The PDK used here is ASAP7 with modified .lib files: the timing, capacitance and power values were changed, while the .lef, .gds and wire RC files are unchanged. All results below are for the modified .lib, and differ from what the original PDK gives.

File: config.mk
export PLATFORM = asap7
export DESIGN_NAME = bus_flat
export DESIGN_NICKNAME = d
export VERILOG_FILES = /design/src/rtl/bus_if.sv /design/src/rtl/bus.sv /design/src/flat_wrapper.sv
export SDC_FILE = /design/constraint.sdc
export NUM_CORES = 1
export LEC_CHECK = 0
export ABC_AREA = 1
export ABC_CLOCK_PERIOD_IN_PS = 220
export BUFFER_PORTS_ARGS = -buffer_cell BUFx4_ASAP7_75t_R
export CAP_MARGIN = 20
export CORE_MARGIN = 2
export CORE_UTILIZATION = 25
export CORNER = WC
export CTS_CLUSTER_SIZE = 20
export DETAILED_ROUTE_END_ITERATION = 16
export PLACE_DENSITY_LB_ADDON = 0.05
export SLEW_MARGIN = 15
export SYNTH_ARGS = -nofsm -noshare
export SYNTH_HDL_FRONTEND = slang
export SYNTH_SLANG_ARGS = --single-unit
export WC_NLDM_LIB_FILES = /design/modified/asap7sc7p5t_AO_RVT_SS_nldm_211120.lib /design/modified/asap7sc7p5t_INVBUF_RVT_SS_nldm_220122.lib /design/modified/asap7sc7p5t_OA_RVT_SS_nldm_211120.lib /design/modified/asap7sc7p5t_SIMPLE_RVT_SS_nldm_211120.lib /design/modified/asap7sc7p5t_SEQ_RVT_SS_nldm_220123.lib
File: constraint.sdc
# times in ps, capacitances in fF
create_clock -name clk -period 220 [get_ports clk]
set_clock_uncertainty 5 [all_clocks]
set_input_delay 22 -clock clk [delete_from_list [all_inputs] [get_ports clk]]
set_output_delay 22 -clock clk [all_outputs]
set_load 3 [all_outputs]
File: src/rtl/bus_if.sv
// ============================================================================
//  Module      : bus_if
//  Description : Handshake bundle between the upstream producer, the tag bus
//                and the attached masters (PEs). The slave modport is the bus
//                itself; the master modport is the environment that drives
//                upstream data and per-master ready.
//  Revision    : 1.0  initial release
// ============================================================================
`default_nettype none

interface bus_if #(
   parameter int MASTER_NUMS = 14,
   parameter int ID_LEN      = 4,
   parameter int VALUE_LEN   = 8
);
   // {enable, tag, value} from upstream
   logic [VALUE_LEN+ID_LEN:0] enable_tag_value;
   logic                      ready;
   // per-master ready and {enable, value}
   logic                      master_ready       [MASTER_NUMS];
   logic [VALUE_LEN:0]        master_enable_data [MASTER_NUMS];

   modport master (
      output enable_tag_value,
      output master_ready,
      input  ready,
      input  master_enable_data
   );

   modport slave (
      input  enable_tag_value,
      input  master_ready,
      output ready,
      output master_enable_data
   );
endinterface

`default_nettype wire

File: src/rtl/bus.sv
// ============================================================================
//  Module      : bus
//  Description : Tag-matched multicast bus. Each attached master owns an ID
//                register; the IDs form a serial scan chain loaded through
//                set_id/id_scan_in. An upstream {enable, tag, value} word is
//                broadcast to every master whose ID equals the tag, and is
//                accepted only when all matching masters are ready.
//  Config      : BUS_NOMATCH_DROP_EN - when defined, a word whose tag matches
//                no master is accepted (dropped) instead of stalling upstream.
//  Revision    : 1.0  initial release
// ============================================================================
`default_nettype none

module bus #(
   parameter int MASTER_NUMS = 14,
   parameter int ID_LEN      = 4,
   parameter int VALUE_LEN   = 8
) (
   input  wire                clk,
   input  wire                rst,
   input  wire                set_id,
   input  wire   [ID_LEN-1:0] id_scan_in,
   output logic  [ID_LEN-1:0] id_scan_out,
   bus_if.slave               bif
);

   localparam logic [ID_LEN-1:0] c_ID_RESET = '1;

`ifdef BUS_NOMATCH_DROP_EN
   localparam logic c_NOMATCH_READY = 1'b1;
`else
   localparam logic c_NOMATCH_READY = 1'b0;
`endif

   logic [ID_LEN-1:0]    r_id [MASTER_NUMS];

   logic                 w_enable;
   logic [ID_LEN-1:0]    w_tag;
   logic [VALUE_LEN-1:0] w_value;
   logic [MASTER_NUMS-1:0] w_match;
   logic [MASTER_NUMS-1:0] w_blocked;
   logic                 w_ready;

   assign w_enable = bif.enable_tag_value[VALUE_LEN+ID_LEN];
   assign w_tag    = bif.enable_tag_value[VALUE_LEN +: ID_LEN];
   assign w_value  = bif.enable_tag_value[VALUE_LEN-1:0];

   // ID scan chain: reset to all-ones (reset wins over shifting), shift on set_id
   always_ff @(posedge clk) begin
      if (rst) begin
         for (int k = 0; k < MASTER_NUMS; k++) begin
            r_id[k] <= c_ID_RESET;
         end
      end else if (set_id) begin
         r_id[0] <= id_scan_in;
         for (int k = 1; k < MASTER_NUMS; k++) begin
            r_id[k] <= r_id[k-1];
         end
      end
   end

   assign id_scan_out = r_id[MASTER_NUMS-1];

   // Per-master tag compare and output; value is broadcast to every master
   for (genvar k = 0; k < MASTER_NUMS; k++) begin : g_master
      assign w_match[k]   = (r_id[k] == w_tag);
      assign w_blocked[k] = w_match[k] & ~bif.master_ready[k];
      assign bif.master_enable_data[k] = {w_enable & w_match[k] & ~set_id, w_value};
   end

   // Upstream ready: all-or-nothing across matching masters; scanning blocks all
   always_comb begin
      w_ready = 1'b0;
      if (w_enable && !set_id) begin
         if (|w_match) begin
            w_ready = ~|w_blocked;
         end else begin
            w_ready = c_NOMATCH_READY;
         end
      end
   end

   assign bif.ready = w_ready;

endmodule

`default_nettype wire

File: src/flat_wrapper.sv
// flat-port wrapper written by rule: the top's interface ports become plain ports
module bus_flat 
#(
   parameter int MASTER_NUMS = 14,
   parameter int ID_LEN      = 4,
   parameter int VALUE_LEN   = 8
)
  (clk, rst, set_id, id_scan_in, id_scan_out, bif_enable_tag_value, bif_master_ready, bif_ready, bif_master_enable_data);
  bus_if #(.MASTER_NUMS(MASTER_NUMS), .ID_LEN(ID_LEN), .VALUE_LEN(VALUE_LEN)) bif_i ();
  input  wire clk;
  input  wire rst;
  input  wire set_id;
  input  wire   [ID_LEN-1:0] id_scan_in;
  output logic  [ID_LEN-1:0] id_scan_out;
  input wire logic [$bits(bif_i.enable_tag_value)-1:0] bif_enable_tag_value;
  input wire logic [$bits(bif_i.master_ready)-1:0] bif_master_ready;
  output wire logic [$bits(bif_i.ready)-1:0] bif_ready;
  output wire logic [$bits(bif_i.master_enable_data)-1:0] bif_master_enable_data;
  assign bif_i.enable_tag_value = bif_enable_tag_value;
  assign bif_i.master_ready = {>>{bif_master_ready}};
  assign bif_ready = bif_i.ready;
  assign bif_master_enable_data = {>>{bif_i.master_enable_data}};
  bus #(.MASTER_NUMS(MASTER_NUMS), .ID_LEN(ID_LEN), .VALUE_LEN(VALUE_LEN)) u_core (.clk(clk), .rst(rst), .set_id(set_id), .id_scan_in(id_scan_in), .id_scan_out(id_scan_out), .bif(bif_i));
endmodule
File: asap7_excerpts/config.mk
# Some lines of asap7/config.mk
# The design's config.mk overrides what is set with ?=.
export DONT_USE_CELLS          = *x1p*_ASAP7* *xp*_ASAP7*
export DONT_USE_CELLS          += SDF* ICG*
export IO_PLACER_H             ?= M4
export IO_PLACER_V             ?= M5
export MIN_ROUTING_LAYER       ?= M2
export MIN_CLK_ROUTING_LAYER   ?= M4
export MAX_ROUTING_LAYER       ?= M7
File: asap7_excerpts/tech.lef
# Some lines of asap7/lef/asap7_tech_1x_201209.lef
LAYER M1
  TYPE ROUTING ;
  DIRECTION VERTICAL ;
  PITCH 0.036 ;
  WIDTH 0.018 ;
END M1
LAYER M2
  TYPE ROUTING ;
  DIRECTION HORIZONTAL ;
  WIDTH 0.018 ;
  PITCH 0.045 0.036 ;
END M2
LAYER M3
  TYPE ROUTING ;
  DIRECTION VERTICAL ;
  PITCH 0.036 ;
  WIDTH 0.018 ;
END M3
LAYER M4
  TYPE ROUTING ;
  DIRECTION HORIZONTAL ;
  PITCH 0.048 ;
  WIDTH 0.024 ;
END M4
LAYER M5
  TYPE ROUTING ;
  DIRECTION VERTICAL ;
  PITCH 0.048 ;
  WIDTH 0.024 ;
END M5
LAYER M6
  TYPE ROUTING ;
  DIRECTION HORIZONTAL ;
  PITCH 0.064 ;
  WIDTH 0.032 ;
END M6
LAYER M7
  TYPE ROUTING ;
  DIRECTION VERTICAL ;
  PITCH 0.064 ;
  WIDTH 0.032 ;
  TYPE ROUTING ;
  DIRECTION VERTICAL ;
END M7
# Some lines of asap7/lef/asap7sc7p5t_28_R_1x_220121a.lef
SITE asap7sc7p5t
  CLASS CORE ;
  SIZE 0.054 BY 0.270 ;
END asap7sc7p5t
File: asap7_excerpts/setRC.tcl
# Some lines of asap7/setRC.tcl
# Resistance in kohm and capacitance in fF, per um of wire. Final timing uses extracted values instead.
set_layer_rc -layer M2 -resistance 4.62311E-02 -capacitance 1.84542E-01
set_layer_rc -layer M3 -resistance 3.63251E-02 -capacitance 1.53955E-01
set_layer_rc -layer M4 -resistance 2.03083E-02 -capacitance 1.89434E-01
set_layer_rc -layer M5 -resistance 1.93005E-02 -capacitance 1.71593E-01
set_layer_rc -layer M6 -resistance 1.18619E-02 -capacitance 1.76146E-01
set_layer_rc -layer M7 -resistance 1.25311E-02 -capacitance 1.47030E-01
set_wire_rc -signal -resistance 3.23151E-02 -capacitance 1.73323E-01
set_wire_rc -clock -resistance 5.13971E-02 -capacitance 1.44549E-01
File: asap7_excerpts/modified/cells.lib
/* modified .lib: these are not the original PDK's values */
/* Excerpt of the modified library that the flow read. Cells: for some kinds of gate, the type with
   the most total area after synthesis of run 1. It also covers part of the worst setup path after
   layout of run 1. Some of that path's arcs have their delay table, with only the index points near
   the path's slews and loads. Of an arc's conditions, only those that set its delay on the path are
   kept. Further tables are examples, with their first few index points only. All files have the
   units and conditions of the first. Everything else is left out. */
/* /design/modified/asap7sc7p5t_AO_RVT_SS_nldm_211120.lib (modified) */
library (asap7sc7p5t_AO_RVT_SS_nldm_211120) {
  delay_model : table_lookup;
  capacitive_load_unit (1,ff);
  leakage_power_unit : "1pW";
  time_unit : "1ps";
  voltage_unit : "1V";
  nom_voltage : 0.63;
  lu_table_template (delay_template_7x7_x1) {
    variable_1 : input_net_transition;
    variable_2 : total_output_net_capacitance;
  }
  power_lut_template (power_template_7x7_x1) {
    variable_1 : input_transition_time;
    variable_2 : total_output_net_capacitance;
  }
  cell (AOI22x1_ASAP7_75t_R) {
    area : 0.1458;
    leakage_power () {
      value : 2474.89;
    }
    pin (Y) {
      direction : output;
      function : "(!A1 * !B1) + (!A1 * !B2) + (!A2 * !B1) + (!A2 * !B2)";
      max_capacitance : 46.08;
      timing () {
        related_pin : "A1";
        timing_sense : negative_unate;
        timing_type : combinational;
        cell_rise (delay_template_7x7_x1) {
          index_1 ("5, 10, 20");
          index_2 ("0.72, 1.44");
          values ( \
            "16.5832, 21.041", \
            "18.0533, 22.4222", \
            "20.9465, 25.254" \
          );
        }
      }
      internal_power () {
        related_pin : "B2";
        when : "(!A1 * !A2 * B1)";
        rise_power (power_template_7x7_x1) {
          index_1 ("5, 10, 20");
          index_2 ("0.72, 1.44, 2.88");
          values ( \
            "0.475487, 0.4786, 0.481169", \
            "0.468901, 0.473041, 0.478001", \
            "0.460724, 0.465296, 0.471419" \
          );
        }
      }
    }
    pin (A1) {
      direction : input;
      capacitance : 0.88889;
      rise_capacitance : 0.88889;
      fall_capacitance : 0.87711;
    }
    pin (A2) {
      direction : input;
      capacitance : 1.00988;
      rise_capacitance : 1.00988;
      fall_capacitance : 1.00948;
    }
    pin (B1) {
      direction : input;
      capacitance : 0.811015;
      rise_capacitance : 0.811015;
      fall_capacitance : 0.808425;
    }
    pin (B2) {
      direction : input;
      capacitance : 0.934515;
      rise_capacitance : 0.925866;
      fall_capacitance : 0.934515;
    }
  }
}
/* /design/modified/asap7sc7p5t_INVBUF_RVT_SS_nldm_220122.lib (modified) */
library (asap7sc7p5t_INVBUF_RVT_SS_nldm_211120) {
  lu_table_template (delay_template_7x7_x1) {
    variable_1 : input_net_transition;
    variable_2 : total_output_net_capacitance;
  }
  power_lut_template (power_template_7x7_x1) {
    variable_1 : input_transition_time;
    variable_2 : total_output_net_capacitance;
  }
  cell (BUFx2_ASAP7_75t_R) {
    area : 0.0729;
    leakage_power () {
      value : 1489.86;
    }
    pin (Y) {
      direction : output;
      function : "A";
      max_capacitance : 92.16;
      internal_power () {
        related_pin : "A";
        rise_power (power_template_7x7_x1) {
          index_1 ("5, 10, 20");
          index_2 ("1.44, 2.88, 5.76");
          values ( \
            "0.154735, 0.161783, 0.167299", \
            "0.152596, 0.159408, 0.164982", \
            "0.14789, 0.153662, 0.159547" \
          );
        }
      }
    }
    pin (A) {
      direction : input;
      capacitance : 0.55715;
      rise_capacitance : 0.55715;
      fall_capacitance : 0.557013;
    }
  }
  cell (BUFx6f_ASAP7_75t_R) {
    area : 0.1458;
    pin (Y) {
      direction : output;
      function : "A";
      max_capacitance : 184.32;
      timing () {
        related_pin : "A";
        timing_sense : positive_unate;
        timing_type : combinational;
        cell_rise (delay_template_7x7_x1) {
          index_1 ("10, 20, 40");
          index_2 ("2.88, 5.76");
          values ( \
            "21.538, 25.2362", \
            "25.0467, 28.6526", \
            "31.3721, 34.9551" \
          );
        }
      }
    }
    pin (A) {
      direction : input;
      capacitance : 1.23116;
      rise_capacitance : 1.23116;
      fall_capacitance : 1.22982;
    }
  }
  cell (INVx1_ASAP7_75t_R) {
    area : 0.04374;
    leakage_power () {
      value : 558.655;
    }
    pin (Y) {
      direction : output;
      function : "!A";
      max_capacitance : 46.08;
      timing () {
        related_pin : "A";
        timing_sense : negative_unate;
        timing_type : combinational;
        cell_rise (delay_template_7x7_x1) {
          index_1 ("5, 10, 20");
          index_2 ("0.72, 1.44, 2.88");
          values ( \
            "6.45842, 9.50515, 15.5212", \
            "7.60858, 10.6763, 16.6992", \
            "9.8865, 13.0187, 19.0551" \
          );
        }
      }
    }
    pin (A) {
      direction : input;
      capacitance : 0.648218;
      rise_capacitance : 0.648218;
      fall_capacitance : 0.647485;
    }
  }
}
/* /design/modified/asap7sc7p5t_OA_RVT_SS_nldm_211120.lib (modified) */
library (asap7sc7p5t_OA_RVT_SS_nldm_211120) {
  lu_table_template (delay_template_7x7_x1) {
    variable_1 : input_net_transition;
    variable_2 : total_output_net_capacitance;
  }
  cell (OAI22x1_ASAP7_75t_R) {
    area : 0.1458;
    leakage_power () {
      value : 2288.67;
    }
    pin (Y) {
      direction : output;
      function : "(!A1 * !A2) + (!B1 * !B2)";
      max_capacitance : 46.08;
      timing () {
        related_pin : "A1";
        timing_sense : negative_unate;
        timing_type : combinational;
        cell_rise (delay_template_7x7_x1) {
          index_1 ("5, 10");
          index_2 ("0.72, 1.44");
          values ( \
            "10.7393, 14.0627", \
            "11.5714, 14.931" \
          );
        }
      }
    }
    pin (A1) {
      direction : input;
      capacitance : 0.937054;
      rise_capacitance : 0.929573;
      fall_capacitance : 0.937054;
    }
    pin (A2) {
      direction : input;
      capacitance : 1.06855;
      rise_capacitance : 1.06855;
      fall_capacitance : 1.06664;
    }
    pin (B1) {
      direction : input;
      capacitance : 0.855165;
      rise_capacitance : 0.855165;
      fall_capacitance : 0.852783;
    }
    pin (B2) {
      direction : input;
      capacitance : 0.986546;
      rise_capacitance : 0.986546;
      fall_capacitance : 0.976059;
    }
  }
}
/* /design/modified/asap7sc7p5t_SIMPLE_RVT_SS_nldm_211120.lib (modified) */
library (asap7sc7p5t_SIMPLE_RVT_SS_nldm_211120) {
  lu_table_template (delay_template_7x7_x1) {
    variable_1 : input_net_transition;
    variable_2 : total_output_net_capacitance;
  }
  cell (AND3x1_ASAP7_75t_R) {
    area : 0.08748;
    leakage_power () {
      value : 1191.16;
    }
    pin (Y) {
      direction : output;
      function : "(A * B * C)";
      max_capacitance : 46.08;
      timing () {
        related_pin : "A";
        timing_sense : positive_unate;
        timing_type : combinational;
        cell_rise (delay_template_7x7_x1) {
          index_1 ("5, 10, 20");
          index_2 ("0.72, 1.44");
          values ( \
            "28.4794, 33.6603", \
            "29.5544, 34.7047", \
            "32.0186, 37.184" \
          );
        }
      }
    }
    pin (A) {
      direction : input;
      capacitance : 0.636455;
      rise_capacitance : 0.634573;
      fall_capacitance : 0.636455;
    }
    pin (B) {
      direction : input;
      capacitance : 0.592914;
      rise_capacitance : 0.592914;
      fall_capacitance : 0.582301;
    }
    pin (C) {
      direction : input;
      capacitance : 0.591998;
      rise_capacitance : 0.591998;
      fall_capacitance : 0.579334;
    }
  }
  cell (NAND2x1_ASAP7_75t_R) {
    area : 0.08748;
    leakage_power () {
      value : 1060.7;
    }
    pin (Y) {
      direction : output;
      function : "(!A) + (!B)";
      max_capacitance : 46.08;
    }
    pin (A) {
      direction : input;
      capacitance : 0.961895;
      rise_capacitance : 0.961895;
      fall_capacitance : 0.928117;
    }
    pin (B) {
      direction : input;
      capacitance : 0.961422;
      rise_capacitance : 0.961326;
      fall_capacitance : 0.961422;
    }
  }
  cell (NAND2x2_ASAP7_75t_R) {
    area : 0.1458;
    pin (Y) {
      direction : output;
      function : "(!A) + (!B)";
      max_capacitance : 92.16;
      timing () {
        related_pin : "A";
        timing_sense : negative_unate;
        timing_type : combinational;
        cell_fall (delay_template_7x7_x1) {
          index_1 ("10, 20");
          index_2 ("1.44, 2.88");
          values ( \
            "9.29737, 11.827", \
            "11.3046, 14.0046" \
          );
        }
      }
    }
    pin (A) {
      direction : input;
      capacitance : 1.86287;
      rise_capacitance : 1.86287;
      fall_capacitance : 1.79954;
    }
    pin (B) {
      direction : input;
      capacitance : 1.98739;
      rise_capacitance : 1.98739;
      fall_capacitance : 1.98499;
    }
  }
  cell (NOR2x1_ASAP7_75t_R) {
    area : 0.08748;
    leakage_power () {
      value : 1203.75;
    }
    pin (Y) {
      direction : output;
      function : "(!A * !B)";
      max_capacitance : 46.08;
    }
    pin (A) {
      direction : input;
      capacitance : 1.10944;
      rise_capacitance : 1.07745;
      fall_capacitance : 1.10944;
    }
    pin (B) {
      direction : input;
      capacitance : 1.12767;
      rise_capacitance : 1.12767;
      fall_capacitance : 1.12564;
    }
  }
  cell (NOR3x2_ASAP7_75t_R) {
    area : 0.2916;
    pin (Y) {
      direction : output;
      function : "(!A * !B * !C)";
      max_capacitance : 92.16;
      timing () {
        related_pin : "A";
        timing_sense : negative_unate;
        timing_type : combinational;
        cell_rise (delay_template_7x7_x1) {
          index_1 ("20, 40");
          index_2 ("1.44, 2.88, 5.76");
          values ( \
            "10.3941, 13.1803, 18.7158", \
            "12.5351, 16.0688, 21.8868" \
          );
        }
      }
    }
    pin (A) {
      direction : input;
      capacitance : 2.95406;
      rise_capacitance : 2.95406;
      fall_capacitance : 2.94488;
    }
    pin (B) {
      direction : input;
      capacitance : 2.87541;
      rise_capacitance : 2.79779;
      fall_capacitance : 2.87541;
    }
    pin (C) {
      direction : input;
      capacitance : 2.64345;
      rise_capacitance : 2.54233;
      fall_capacitance : 2.64345;
    }
  }
  cell (XNOR2x2_ASAP7_75t_R) {
    area : 0.16038;
    leakage_power () {
      value : 3575.16;
    }
    pin (Y) {
      direction : output;
      function : "(A * B) + (!A * !B)";
      max_capacitance : 92.16;
      timing () {
        related_pin : "B";
        timing_sense : negative_unate;
        timing_type : combinational;
        when : "!A";
        cell_fall (delay_template_7x7_x1) {
          index_1 ("20, 40, 80");
          index_2 ("1.44, 2.88");
          values ( \
            "36.928, 40.6227", \
            "40.5012, 44.2019", \
            "45.6014, 49.2807" \
          );
        }
      }
    }
    pin (A) {
      direction : input;
      capacitance : 0.748819;
      rise_capacitance : 0.748143;
      fall_capacitance : 0.748819;
    }
    pin (B) {
      direction : input;
      capacitance : 0.712797;
      rise_capacitance : 0.712797;
      fall_capacitance : 0.642128;
    }
  }
}
/* /design/modified/asap7sc7p5t_SEQ_RVT_SS_nldm_220123.lib (modified) */
library (asap7sc7p5t_SEQ_RVT_SS_nldm_220123) {
  lu_table_template (delay_template_7x7) {
    variable_1 : input_net_transition;
    variable_2 : total_output_net_capacitance;
  }
  power_lut_template (passive_power_template_7x1) {
    variable_1 : input_transition_time;
  }
  cell (DFFHQNx1_ASAP7_75t_R) {
    area : 0.2916;
    leakage_power () {
      value : 3809.37;
    }
    pin (QN) {
      direction : output;
      function : "IQN";
      max_capacitance : 46.08;
      timing () {
        related_pin : "CLK";
        timing_sense : non_unate;
        timing_type : rising_edge;
        cell_rise (delay_template_7x7) {
          index_1 ("20, 40, 80, 160");
          index_2 ("0.72, 1.44, 2.88");
          values ( \
            "46.116, 50.8473, 58.6056", \
            "50.3313, 55.0622, 62.8203", \
            "56.7362, 61.4853, 69.2453", \
            "65.8552, 70.6013, 78.3612" \
          );
        }
      }
    }
    pin (CLK) {
      direction : input;
      capacitance : 0.495768;
      rise_capacitance : 0.495689;
      fall_capacitance : 0.495768;
      internal_power () {
        when : "(!D * !QN)";
        fall_power (passive_power_template_7x1) {
          index_1 ("5, 10, 20");
          values ( \
            "0.744648, 0.741178, 0.734418" \
          );
        }
      }
    }
    pin (D) {
      direction : input;
      capacitance : 0.582446;
      rise_capacitance : 0.582446;
      fall_capacitance : 0.575709;
    }
    ff (IQN,IQNN) {
      clocked_on : "CLK";
      next_state : "!D";
    }
  }
}
The following results are with the modified .lib, not the original.
# [Use of the excerpt's cells after synthesis of run 1]
[synth_cells_by_type] lib_cell="DFFHQNx1" count=56 total_area_um2=16.330
[synth_cells_by_type] lib_cell="BUFx2" count=120 total_area_um2=8.748
[synth_cells_by_type] lib_cell="AOI22x1" count=56 total_area_um2=8.165
[synth_cells_by_type] lib_cell="XNOR2x2" count=31 total_area_um2=4.972
[synth_cells_by_type] lib_cell="NOR2x1" count=32 total_area_um2=2.799
[synth_cells_by_type] lib_cell="NAND2x1" count=20 total_area_um2=1.750
[synth_cells_by_type] lib_cell="NAND2x2" count=8 total_area_um2=1.166
[synth_cells_by_type] lib_cell="AND3x1" count=10 total_area_um2=0.875
[synth_cells_by_type] lib_cell="OAI22x1" count=6 total_area_um2=0.875
[synth_cells_by_type] lib_cell="INVx1" count=11 total_area_um2=0.481
[synth_cells_by_type] lib_cell="NOR3x2" count=1 total_area_um2=0.292
[synth_cells_by_type] lib_cell="types not in the excerpt (11)" count=65 total_area_um2=9.871
[synth_cells_by_type] lib_cell="total" count=416 total_area_um2=56.323

# [Cell delays on the worst setup path of the routed design of run 1]
# Loads are pin plus wire capacitance. Wire resistance can move a delay away from a plain table lookup.
[layout_path_start] kind="reg2out" launch_clk_at_ps=87.3
[layout_path_arcs] lib_cell="DFFHQNx1" arc="CLK to QN" edges="rise to rise" input_wire_delay_ps=0.0 in_slew_ps=49.6 fanout=2 load_fF=1.44 arc_delay_ps=56.5
[layout_path_arcs] lib_cell="XNOR2x2" arc="B to Y" edges="rise to fall" input_wire_delay_ps=0.1 in_slew_ps=24.0 fanout=1 load_fF=2.26 arc_delay_ps=39.6
[layout_path_arcs] lib_cell="NOR2x2" arc="A to Y" edges="fall to rise" input_wire_delay_ps=0.2 in_slew_ps=15.7 fanout=2 load_fF=3.48 arc_delay_ps=13.3
[layout_path_arcs] lib_cell="NAND2x2" arc="A to Y" edges="rise to fall" input_wire_delay_ps=1.1 in_slew_ps=19.7 fanout=2 load_fF=2.23 arc_delay_ps=12.6
[layout_path_arcs] lib_cell="NAND2x1" arc="A to Y" edges="fall to rise" input_wire_delay_ps=0.2 in_slew_ps=15.0 fanout=1 load_fF=1.19 arc_delay_ps=16.9
[layout_path_arcs] lib_cell="NOR2x1" arc="B to Y" edges="rise to fall" input_wire_delay_ps=0.1 in_slew_ps=21.4 fanout=1 load_fF=1.07 arc_delay_ps=10.2
[layout_path_arcs] lib_cell="NAND2x1" arc="A to Y" edges="fall to rise" input_wire_delay_ps=0.1 in_slew_ps=12.9 fanout=1 load_fF=1.33 arc_delay_ps=17.0
[layout_path_arcs] lib_cell="NOR2x1" arc="B to Y" edges="rise to fall" input_wire_delay_ps=0.2 in_slew_ps=22.8 fanout=1 load_fF=2.97 arc_delay_ps=16.1
[layout_path_arcs] lib_cell="NOR3x2" arc="A to Y" edges="fall to rise" input_wire_delay_ps=0.2 in_slew_ps=22.8 fanout=1 load_fF=1.38 arc_delay_ps=10.6
[layout_path_arcs] lib_cell="BUFx6f" arc="A to Y" edges="rise to rise" input_wire_delay_ps=0.1 in_slew_ps=14.1 fanout=1 load_fF=3.21 arc_delay_ps=23.3
[layout_path_end] t_arrival_ps=306.1 required_time_ps=193.0 path_slack_ps=-113.1

The following results are with the modified .lib, not the original.
==> results of run 1 <==
critical path, stage by stage (launching register included):
cell	delay, ps
DFFHQNx1	57
XNOR2x2	40
NOR2x2	13
NAND2x2	13
NAND2x1	17
NOR2x1	10
NAND2x1	17
NOR2x1	16
NOR3x2	11
BUFx6f	23
synthesized netlist by cell type, types with 3 or more instances:
| cell type | count |
|---|---|
| AND2x2 | 5 |
| AND3x1 | 10 |
| AOI22x1 | 56 |
| BUFx12f | 4 |
| BUFx2 | 120 |
| BUFx3 | 9 |
| DFFHQNx1 | 56 |
| INVx1 | 11 |
| INVx2 | 3 |
| NAND2x1 | 20 |
| NAND2x2 | 8 |
| NOR2x1 | 32 |
| NOR2x2 | 5 |
| NOR3x1 | 4 |
| OAI22x1 | 6 |
| XNOR2x1 | 9 |
| XNOR2x2 | 31 |
| XOR2x1 | 15 |
| XOR2x2 | 9 |
cells by family (layout without fill, tap and decap cells):
logic type             after synthesis  in the layout
flip-flops                          56             56
AO/OA/AOI/OAI                       63             63
buffers and inverters              147            174
AND/OR/NAND/NOR                     86             86
XOR/XNOR                            64             64
path summary, 6_finish.rpt:
| path | from | endpoint | slack [ps] | cells after the start |
|---|---|---|---|---|
| worst max-delay path | u_core.r_id[3][0] | bif_ready | -113 | 9 |
| worst min-delay path | id_scan_in[2] | u_core.r_id[0][2] | 17 | 5 |
| worst min register to register | u_core.r_id[1][9] | u_core.r_id[1][13] | 72 | 2 |
| worst max register to register | u_core.r_id[2][15] | u_core.r_id[2][15] | 56 | 3 |
stage by stage:
stage	hold WS, ps	instance area, um2	instances	power [uW]
after floorplan	23.7	56.3	416	544
after global placement	39.4	60.5	522	520
after detailed placement	39.4	60.5	522	519
after CTS	12.2	64.7	547	655
after global routing	10.3	65.6	551	666
final	16.6	65.6	551	648
per-layer routing:
metal  vias up  share of wire [%]  global-route usage, %
M5          30                4.0                   1.39
M2        1759                 48                   9.78
M7           -                  0                      0
M3          78                 42                   6.59
M4         117                5.8                   1.41
M1        1259                  -                      -
M6           0               0.17                 0.0835
power by group through the flow:
| stage | Clock, uW | Sequential, uW | Combinational [uW] |
|---|---|---|---|
| detailed placement | 0 | 410 | 109 |
| finish | 137 | 393 | 118 |
| global placement | 0 | 410 | 110 |
| floorplan | 0 | 411 | 133 |
| CTS | 143 | 393 | 119 |
| global route | 148 | 393 | 124 |
layout by cell type, fill, tap and decap left out, types with 12 or more instances in the layout:
cell	count
BUFx6f	28
NAND2x1	16
AOI22x1	56
DFFHQNx1	56
BUFx4	30
NOR2x2	16
NAND2x2	12
XOR2x1	15
BUFx3	16
XNOR2x2	31
BUFx2	82
NOR2x1	21
cell type report:
| cell class | count | area (um2) |
|---|---|---|
| clock buffer | 7 | 0.744 |
| fill | 1036 | 152 |
| timing repair buffer | 152 | 14.4 |
| tap | 108 | 3.15 |
| sequential | 56 | 16.3 |
| inverter | 14 | 0.714 |
| multi-input combinational | 213 | 30.2 |
| clock inverter | 1 | 0.0729 |
what timing repair did:
| action | 4_1_cts | 5_1_grt |
|---|---|---|
| resized for setup | 72 | 19 |
| hold buffers | 9 | 0 |
| endpoints found under the setup margin | 19 | 19 |
| hold endpoints to repair | 6 | 0 |
| setup buffers | 8 | 7 |
| pin swaps | 33 | 26 |
==> impl_metrics.py, run 1 <==
metrics = {
    "pwr": {
        "p_clk_share_pct": 21.1,
        "switching_power_uw": 144,
        "leakagePower_uw": 0.852,
        "p_seq_share_pct": 60.6,
        "p_int_uw": 503,
        "p_sw_share_pct": 22.2,
        "power_frac_comb_pct": 18.3,
        "p_per_area_nw_per_um2": 9880,
        "ir_drop_uv": 3160,
    },
    "clocking": {
        "clk_pin_slew_ps": 50,
        "numCtsBuffers": 5,
        "insertion_delay_ps": 86,
        "clkSinkCount": 56,
        "cts.htree.levels": 2,
        "ctsRootBufferMaster": "BUFx4",
        "cts_tree": "built",
        "clock_path_buffers": 2,
    },
    "synth": {
        "synthCells": 416,
        "yosysTopAreaCell": "DFFHQNx1",
        "syn_avg_cell_area_um2": 0.135,
        "syn_area_um2": 56.3,
        "synth_nets": 450,
        "synth.distinct_cells": 22,
        "async_flop_share_pct": 0,
        "synth_area_leaders": "DFFHQNx1, BUFx2, AOI22x1",
        "ys.flop_type": "DFFHQNx1",
        "synthXorXnorAreaFrac_pct": 18.8,
        "yosysSeqAreaShare_pct": 29.0,
        "synth_compound_area_share_pct": 16.3,
        "synth_comb_area_leader": "buffers and inverters",
        "synthSimpleGateAreaFrac_pct": 15.9,
        "yosysWarnings": 2,
        "synth-seq-cells": 56,
        "synthAdderAreaFrac_pct": 0,
        "yosysTopAreaCellShare_pct": 29.0,
    },
    "layout": {
        "reg_top3": "u_core.r_id x56",
        "areaGrowthSynthToFinish_pct": 16.5,
        "finalCoreUtilization_pct": 30.2,
        "largest_reg_flops": 56,
        "n_antenna_cell": 0,
        "final_nets": 476,
        "largest-register": "u_core.r_id",
        "final_layout_size_suffix_gt1_share_pct": 55.3,
    },
    "setup_path": {
        "critPathMaxFanout": 2,
        "end_kind": "output pin",
        "required_ps": 193,
        "critPathLaunchType": "flip-flop",
        "worst-endpoint-arrival_ps": 306,
        "crit_type": "reg -> out",
    },
    "placed_design": {
        "hpwl_um": 892,
        "port_buffers": 44,
        "finalWeightedCongestion": 0.515,
        "place_worst_setup_slack_ps": -80.0,
    },
    "die": {
        "pin_count": 165,
        "die_h_um": 19.0,
        "rows": 54,
        "start_util_pct": 25.9,
        "coreArea_um2": 217,
        "die_w_um": 19.0,
        "die-area_um2": 361,
    },
    "run_status": {
        "status": "finished with violations",
        "violations": "setup timing",
    },
    "route": {
        "vias_per_cell": 5.89,
        "route.vias.total": 3243,
        "first_pass_iters": 3,
        "wl_m3_um": 484,
        "drt-wirelength-per-cell_um": 2.11,
        "m2Wirelength_um": 562,
        "drt-initial-drc-count": 41,
        "drc": 0,
        "wl_m4_um": 68,
        "wirelength_mm": 1.16,
        "ant_nets": 0,
    },
    "grt": {
        "grt_usage_pct": 3.91,
        "grt_pass1_wl_mm": 1.74,
        "first_global_vias": 3053,
        "grt_overflow": 0,
        "grt_max_degree": 39,
    },
    "sta": {
        "maxSlewHeadroom_pct": 74.6,
        "fin_tns_setup_ps": -1392,
        "setup_viol": 19,
        "min_period_over_period_pct": 151,
        "timing.final.ws_setup_ps": -113,
        "final_max_slew_viol_count": 0,
        "max_freq_mhz": 3000,
        "final.min_clock_period_ps": 333,
        "finalHoldViolations": 0,
        "tightest_slew_ps": 81.3,
        "rsz0062_at_grt": "yes",
    },
    "flow_run": {
        "maxCapViolCount": 0,
    },
    "worst_hold_path": {
        "min_path_type": "in -> reg",
    },
}
(Power assumes the default switching activity.)
==> run 2: changes to the inputs <==
--- a/config.mk
+++ b/config.mk
@@ -5,7 +5,7 @@
 export SDC_FILE = /design/constraint.sdc
 export NUM_CORES = 1
 export LEC_CHECK = 0
-export ABC_AREA = 1
+export ABC_AREA = 0
 export ABC_CLOCK_PERIOD_IN_PS = 220
 export BUFFER_PORTS_ARGS = -buffer_cell BUFx4_ASAP7_75t_R
 export CAP_MARGIN = 20
The following results are with the modified .lib, not the original.
==> run 2 against run 1 <==
Against the previous run: the run still ends with setup timing unresolved; flip-flop and latch count is the same; sequential power is essentially flat; highest routed layer unchanged; setup slack lost 48 ps; global-route usage grew 0.28 points; largest power group unchanged; register-to-register slack lost 34 ps; worst hold slack gained 0.12 ps; fmax shrank 12%; wire length grew 6.9%; utilization shrank 0.88 points; clock power is essentially flat.
==> impl_metrics.py, run 2 <==
metrics = {
    "run_status": {
        "status": "finished with violations",
        "violations": "setup timing",
    },
    "route": {
        "drc": 0,
        "drt-wirelength-per-cell_um": 2.05,
        "vias_per_cell": 5.65,
        "first_pass_iters": 2,
        "wl_m4_um": 61,
        "ant_nets": 0,
        "m2Wirelength_um": 632,
        "wirelength_mm": 1.24,
        "drt-initial-drc-count": 45,
        "wl_m3_um": 502,
        "route.vias.total": 3425,
    },
    "synth": {
        "yosysTopAreaCell": "DFFHQNx1",
        "ys.flop_type": "DFFHQNx1",
        "synth_area_leaders": "DFFHQNx1, NAND2x1, BUFx2",
        "synth-seq-cells": 56,
        "synth_compound_area_share_pct": 10.1,
        "synthAdderAreaFrac_pct": 0,
        "async_flop_share_pct": 0,
        "yosysTopAreaCellShare_pct": 29.1,
        "synth.distinct_cells": 23,
        "yosysSeqAreaShare_pct": 29.1,
        "synth_most_common_cell": "BUFx2",
        "synthTopCellsByCount": "BUFx2, NAND2x1, DFFHQNx1",
        "syn_avg_cell_area_um2": 0.116,
        "synthXorXnorAreaFrac_pct": 16.1,
        "synth_nets": 517,
        "synth_comb_area_leader": "simple AND/OR/NAND/NOR gates",
        "syn_area_um2": 56.2,
        "synthCells": 483,
        "yosysWarnings": 2,
        "synthSimpleGateAreaFrac_pct": 24.5,
    },
    "clocking": {
        "clk_pin_slew_ps": 46,
        "ctsRootBufferMaster": "BUFx4",
        "numCtsBuffers": 5,
        "cts.htree.levels": 2,
        "clkSinkCount": 56,
        "cts_tree": "built",
        "clock_path_buffers": 2,
        "insertion_delay_ps": 86,
    },
    "layout": {
        "n_antenna_cell": 0,
        "final_nets": 531,
        "layout_common_cells": "NAND2x1, BUFx2, DFFHQNx1",
        "largest_reg_flops": 56,
        "fillCellCount": 1052,
        "instances_no_fill": 606,
        "final_common_cell": "NAND2x1",
        "reg_top3": "u_core.r_id x56",
        "areaGrowthSynthToFinish_pct": 13.4,
        "largest-register": "u_core.r_id",
        "final_layout_size_suffix_gt1_share_pct": 49.0,
    },
    "worst_hold_path": {
        "holdPathEnd": "u_core.r_id[1][6]",
        "hold_start": "set_id",
        "whs_path_depth": 4,
        "min_path_type": "in -> reg",
    },
    "setup_path": {
        "critPathMaxFanout": 3,
        "slowest_delay_ps": 58,
        "cpMaxStageDelayCell": "DFFHQNx1",
        "critPathMostFrequentCell": "AND4x2",
        "end_kind": "output pin",
        "worst-endpoint-arrival_ps": 354,
        "rrSetupSlack_ps": 22,
        "reg2reg_depth": 5,
        "required_ps": 193,
        "r2r-start": "u_core.r_id[3][3]",
        "cp_cell_sequence": "XOR2x2 > AND4x2 > AOI22x1 > AND5x1 > AND4x2 > BUFx6f",
        "worstReg2RegEnd": "u_core.r_id[3][3]",
        "critPathLaunchType": "flip-flop",
        "crit_type": "reg -> out",
        "startpoint": "u_core.r_id[0][3]",
    },
    "die": {
        "rows": 54,
        "pin_count": 165,
        "die-area_um2": 361,
        "start_util_pct": 25.9,
        "die_h_um": 19.0,
        "coreArea_um2": 217,
        "die_w_um": 19.0,
    },
    "sta": {
        "min_period_over_period_pct": 173,
        "hold_ws_ps": 16.7,
        "final_max_slew_viol_count": 0,
        "finalHoldViolations": 0,
        "maxSlewHeadroom_pct": 78.9,
        "max_freq_mhz": 2630,
        "rsz0062_at_grt": "yes",
        "tightest_slew_ps": 67.6,
        "timing.final.ws_setup_ps": -161,
        "setup_viol": 19,
        "final.min_clock_period_ps": 381,
    },
    "grt": {
        "grt_pass1_wl_mm": 1.89,
        "grt_overflow": 0,
        "first_global_vias": 3228,
        "grt_max_degree": 20,
        "grt_usage_pct": 4.19,
    },
    "flow_run": {
        "maxCapViolCount": 0,
    },
    "placed_design": {
        "port_buffers": 44,
        "finalWeightedCongestion": 0.524,
        "dp.cells": 570,
        "hpwl_um": 921,
    },
    "pwr": {
        "ir_drop_uv": 2610,
        "p_per_area_nw_per_um2": 9770,
        "leakagePower_uw": 0.880,
        "power_uw": 622,
    },
}
-- run 2: timing repair --
| item | 4_1_cts | 5_1_grt |
|---|---|---|
| pin swaps | 19 | 16 |
| hold endpoints to repair | 14 | 0 |
| setup buffers | 15 | 11 |
| hold buffers | 6 | 0 |
| setup endpoints to repair | 19 | 19 |
| gates resized for setup | 67 | 7 |
-- run 2: worst max-delay path: cells and delay by family, from the launching register on --
family | cells | cell delay [ps]
xor+xnor | 1 | 30
flops | 1 | 58
simple gates | 3 | 131
compound gates | 1 | 20
buf+inv | 1 | 26
-- run 2: how the worst max path moves through the flow --
stage,cells past startpoint,slack [ps],end
2_1_floorplan,5,-42,bif_ready
3_3_place_gp,7,-119,bif_ready
3_5_place_dp,7,-116,bif_ready
4_1_cts,6,-167,bif_ready
5_1_grt,6,-177,bif_ready
6_report,6,-161,bif_ready
-- run 2: layer usage --
layer	GRT usage (%)	share of wire [%]
M6	0.184	0.48
M3	6.81	40
M4	1.37	4.9
M2	11.2	51
M5	1.16	3.3
M7	0	0
-- run 2: area by class of cell --
type	count	area, um2	share of cell area, %
multi-input cells	270	29.0	45.6
flip-flops and latches	56	16.3	25.6
repair buffers	146	13.5	21.3
well taps	108	3.15	4.94
inverters	18	0.860	1.35
clock buffers	8	0.773	1.21
-- run 2: logic make-up (layout without fill, tap and decap cells) --
| family | after synthesis | after routing |
|---|---|---|
| AND/OR/NAND/NOR | 153 | 153 |
| XOR/XNOR | 56 | 56 |
| AO/OA/AOI/OAI | 61 | 61 |
| buffers and inverters | 157 | 172 |
| flip-flops | 56 | 56 |
-- run 2: stage by stage --
step | TNS (ps) | setup slack (ps) | area [um2] | utilization (%)
global route | -1981 | -177 | 63.7 | 29.3
CTS | -1837 | -167 | 62.9 | 29.0
floorplan | -42.5 | -42.5 | 56.3 | -
finish | -1733 | -161 | 63.7 | 29.3
detailed placement | -1144 | -116 | 59.2 | 27.3
global placement | -1117 | -119 | 59.2 | 27.3
-- run 2: where the power goes --
part | total [uW] | switching [uW] | internal, uW
combinational | 95.0 | 40.1 | 54.2
sequential | 393 | 1.44 | 391
clock | 135 | 82.7 | 51.8
total | 622 | 124 | 497
==> run 3: changes to the inputs <==
--- a/config.mk
+++ b/config.mk
@@ -12,6 +12,7 @@
 export CORE_MARGIN = 2
 export CORE_UTILIZATION = 25
 export CORNER = WC
+export CTS_BUF_LIST = BUFx4_ASAP7_75t_R BUFx8_ASAP7_75t_R BUFx16f_ASAP7_75t_R
 export CTS_CLUSTER_SIZE = 20
 export DETAILED_ROUTE_END_ITERATION = 16
 export PLACE_DENSITY_LB_ADDON = 0.05
The following results are with the modified .lib, not the original.
==> run 3 against run 2 <==
Against the previous run: clock power grew 9%; global-route usage hardly changed; combinational power is essentially flat; the flow still finishes with violations (setup timing); setup slack about the same; total power is 1.9% higher; sequential share of layout area is essentially flat; first-iteration DRC count stayed put; critical endpoint unchanged; fmax barely moved; largest power group unchanged; worst hold slack improved by 0.23 ps.
==> impl_metrics.py, run 3 (same netlist as run 2, synthesis figures left out) <==
metrics = {
    "placed_design": {
        "hpwl_um": 921,
        "port_buffers": 44,
        "finalWeightedCongestion": 0.524,
    },
    "layout": {
        "reg_top3": "u_core.r_id x56",
        "final_common_cell": "NAND2x1",
        "final_nets": 531,
        "fillCellCount": 1049,
        "layout_common_cells": "NAND2x1, BUFx2, DFFHQNx1",
        "n_antenna_cell": 0,
        "areaGrowthSynthToFinish_pct": 13.6,
        "final_layout_size_suffix_gt1_share_pct": 49.0,
        "largest_reg_flops": 56,
        "largest-register": "u_core.r_id",
    },
    "sta": {
        "tightest_slew_ps": 66.7,
        "maxSlewHeadroom_pct": 79.2,
        "timing.final.ws_setup_ps": -161,
        "setup_viol": 19,
        "rsz0062_at_grt": "yes",
        "max_freq_mhz": 2630,
        "final_max_slew_viol_count": 0,
        "finalHoldViolations": 0,
        "min_period_over_period_pct": 173,
        "fin_tns_setup_ps": -1704,
        "final.min_clock_period_ps": 381,
    },
    "route": {
        "drc": 0,
        "route.vias.total": 3409,
        "vias_per_cell": 5.63,
        "drt-wirelength-per-cell_um": 2.05,
        "first_pass_iters": 2,
        "ant_nets": 0,
        "drt-initial-drc-count": 45,
        "wirelength_mm": 1.24,
    },
    "setup_path": {
        "end_kind": "output pin",
        "critPathLaunchType": "flip-flop",
        "worstReg2RegEnd": "u_core.r_id[3][7]",
        "worst-endpoint-arrival_ps": 354,
        "reg2reg_depth": 5,
        "required_ps": 193,
        "crit_type": "reg -> out",
        "critPathMaxFanout": 3,
        "rrSetupSlack_ps": 22,
        "r2r-start": "u_core.r_id[3][3]",
    },
    "die": {
        "die_h_um": 19.0,
        "start_util_pct": 25.9,
        "die-area_um2": 361,
        "rows": 54,
        "coreArea_um2": 217,
        "die_w_um": 19.0,
        "pin_count": 165,
    },
    "pwr": {
        "power_uw": 634,
        "leakagePower_uw": 0.881,
        "p_per_area_nw_per_um2": 9940,
        "ir_drop_uv": 2210,
    },
    "worst_hold_path": {
        "min_path_type": "in -> reg",
        "whs_path_depth": 4,
        "hold_start": "set_id",
        "holdPathEnd": "u_core.r_id[1][6]",
    },
    "clocking": {
        "cts.htree.levels": 2,
        "cts_tree": "built",
        "insertion_delay_ps": 86,
        "clk_pin_slew_ps": 46,
        "clkSinkCount": 56,
        "numCtsBuffers": 5,
        "clock_path_buffers": 2,
        "ctsRootBufferMaster": "BUFx4",
    },
    "grt": {
        "first_global_vias": 3230,
        "grt_max_degree": 20,
        "grt_usage_pct": 4.19,
        "grt_pass1_wl_mm": 1.89,
        "grt_overflow": 0,
    },
    "run_status": {
        "status": "finished with violations",
        "violations": "setup timing",
    },
    "flow_run": {
        "maxCapViolCount": 0,
    },
}
==> run 3: cell count changes in the layout (fill, tap and decap cells not counted) <==
cell | previous run | this run
BUFx4 | 30 | 32
BUFx2 | 78 | 77
BUFx3 | 19 | 18
BUFx4f | 1 | 0
BUFx8 | 0 | 1
==> run 3: what timing repair did <==
action                                  4_1_cts  5_1_grt
setup buffers                                15       11
hold buffers                                  6        0
endpoints found under the setup margin       19       19
pin swaps                                    20       20
hold endpoints to repair                     14        0
gates resized for setup                      67        6
==> run 3: critical path, stage by stage, from the launching register on <==
cell and delay, ps:
DFFHQNx1 58, XOR2x2 30, AND4x2 30, AOI22x1 20, AND5x1 56, AND4x2 46, BUFx6f 26
==> run 3: where the power goes <==
group / internal [uW] / switching (uW)
clock: 64.5 / 82.1
combinational: 54.0 / 40.0
sequential: 391 / 1.43
==> run 3: area by class of cell <==
type | instances | area, um2 | share of cell area [%]
clock buffers | 8 | 0.889 | 1.39
flip-flops and latches | 56 | 16.3 | 25.6
inverters | 18 | 0.860 | 1.35
multi-input cells | 270 | 29.0 | 45.5
repair buffers | 146 | 13.5 | 21.2
well taps | 108 | 3.15 | 4.94
==> run 3: routing by layer <==
metal  up-vias  GRT usage [%]  routed length [um]  share of wire (%)
M5          75           1.13                  40                3.2
M2        1764           11.2                 629                 51
M7           -              0                   0                  0
M3          83           6.81                 501                 40
M6           0          0.184                   6               0.48
M1        1423              -                   -                  -
M4          64           1.37                  61                4.9
==> run 3: worst max-delay path by stage <==
stage | start | end | slack [ps]
4_1_cts | u_core.r_id[0][8] | bif_ready | -167
3_3_place_gp | bif_enable_tag_value[8] | bif_ready | -119
6_report | u_core.r_id[0][3] | bif_ready | -161
2_1_floorplan | u_core.r_id[0][3] | bif_ready | -42
5_1_grt | u_core.r_id[0][0] | bif_ready | -177
3_5_place_dp | bif_enable_tag_value[8] | bif_ready | -116
==> run 3: metrics by stage <==
stage               hold WS, ps  setup slack [ps]  cells  area [um2]  util, %
CTS                        14.0              -167    598        63.0     29.0
detailed placement         39.4              -116    570        59.2     27.3
global route               13.5              -177    606        63.8     29.4
floorplan                  56.8             -42.5    483        56.3        -
finish                     16.9              -161    606        63.8     29.4
global placement           39.4              -119    570        59.2     27.3
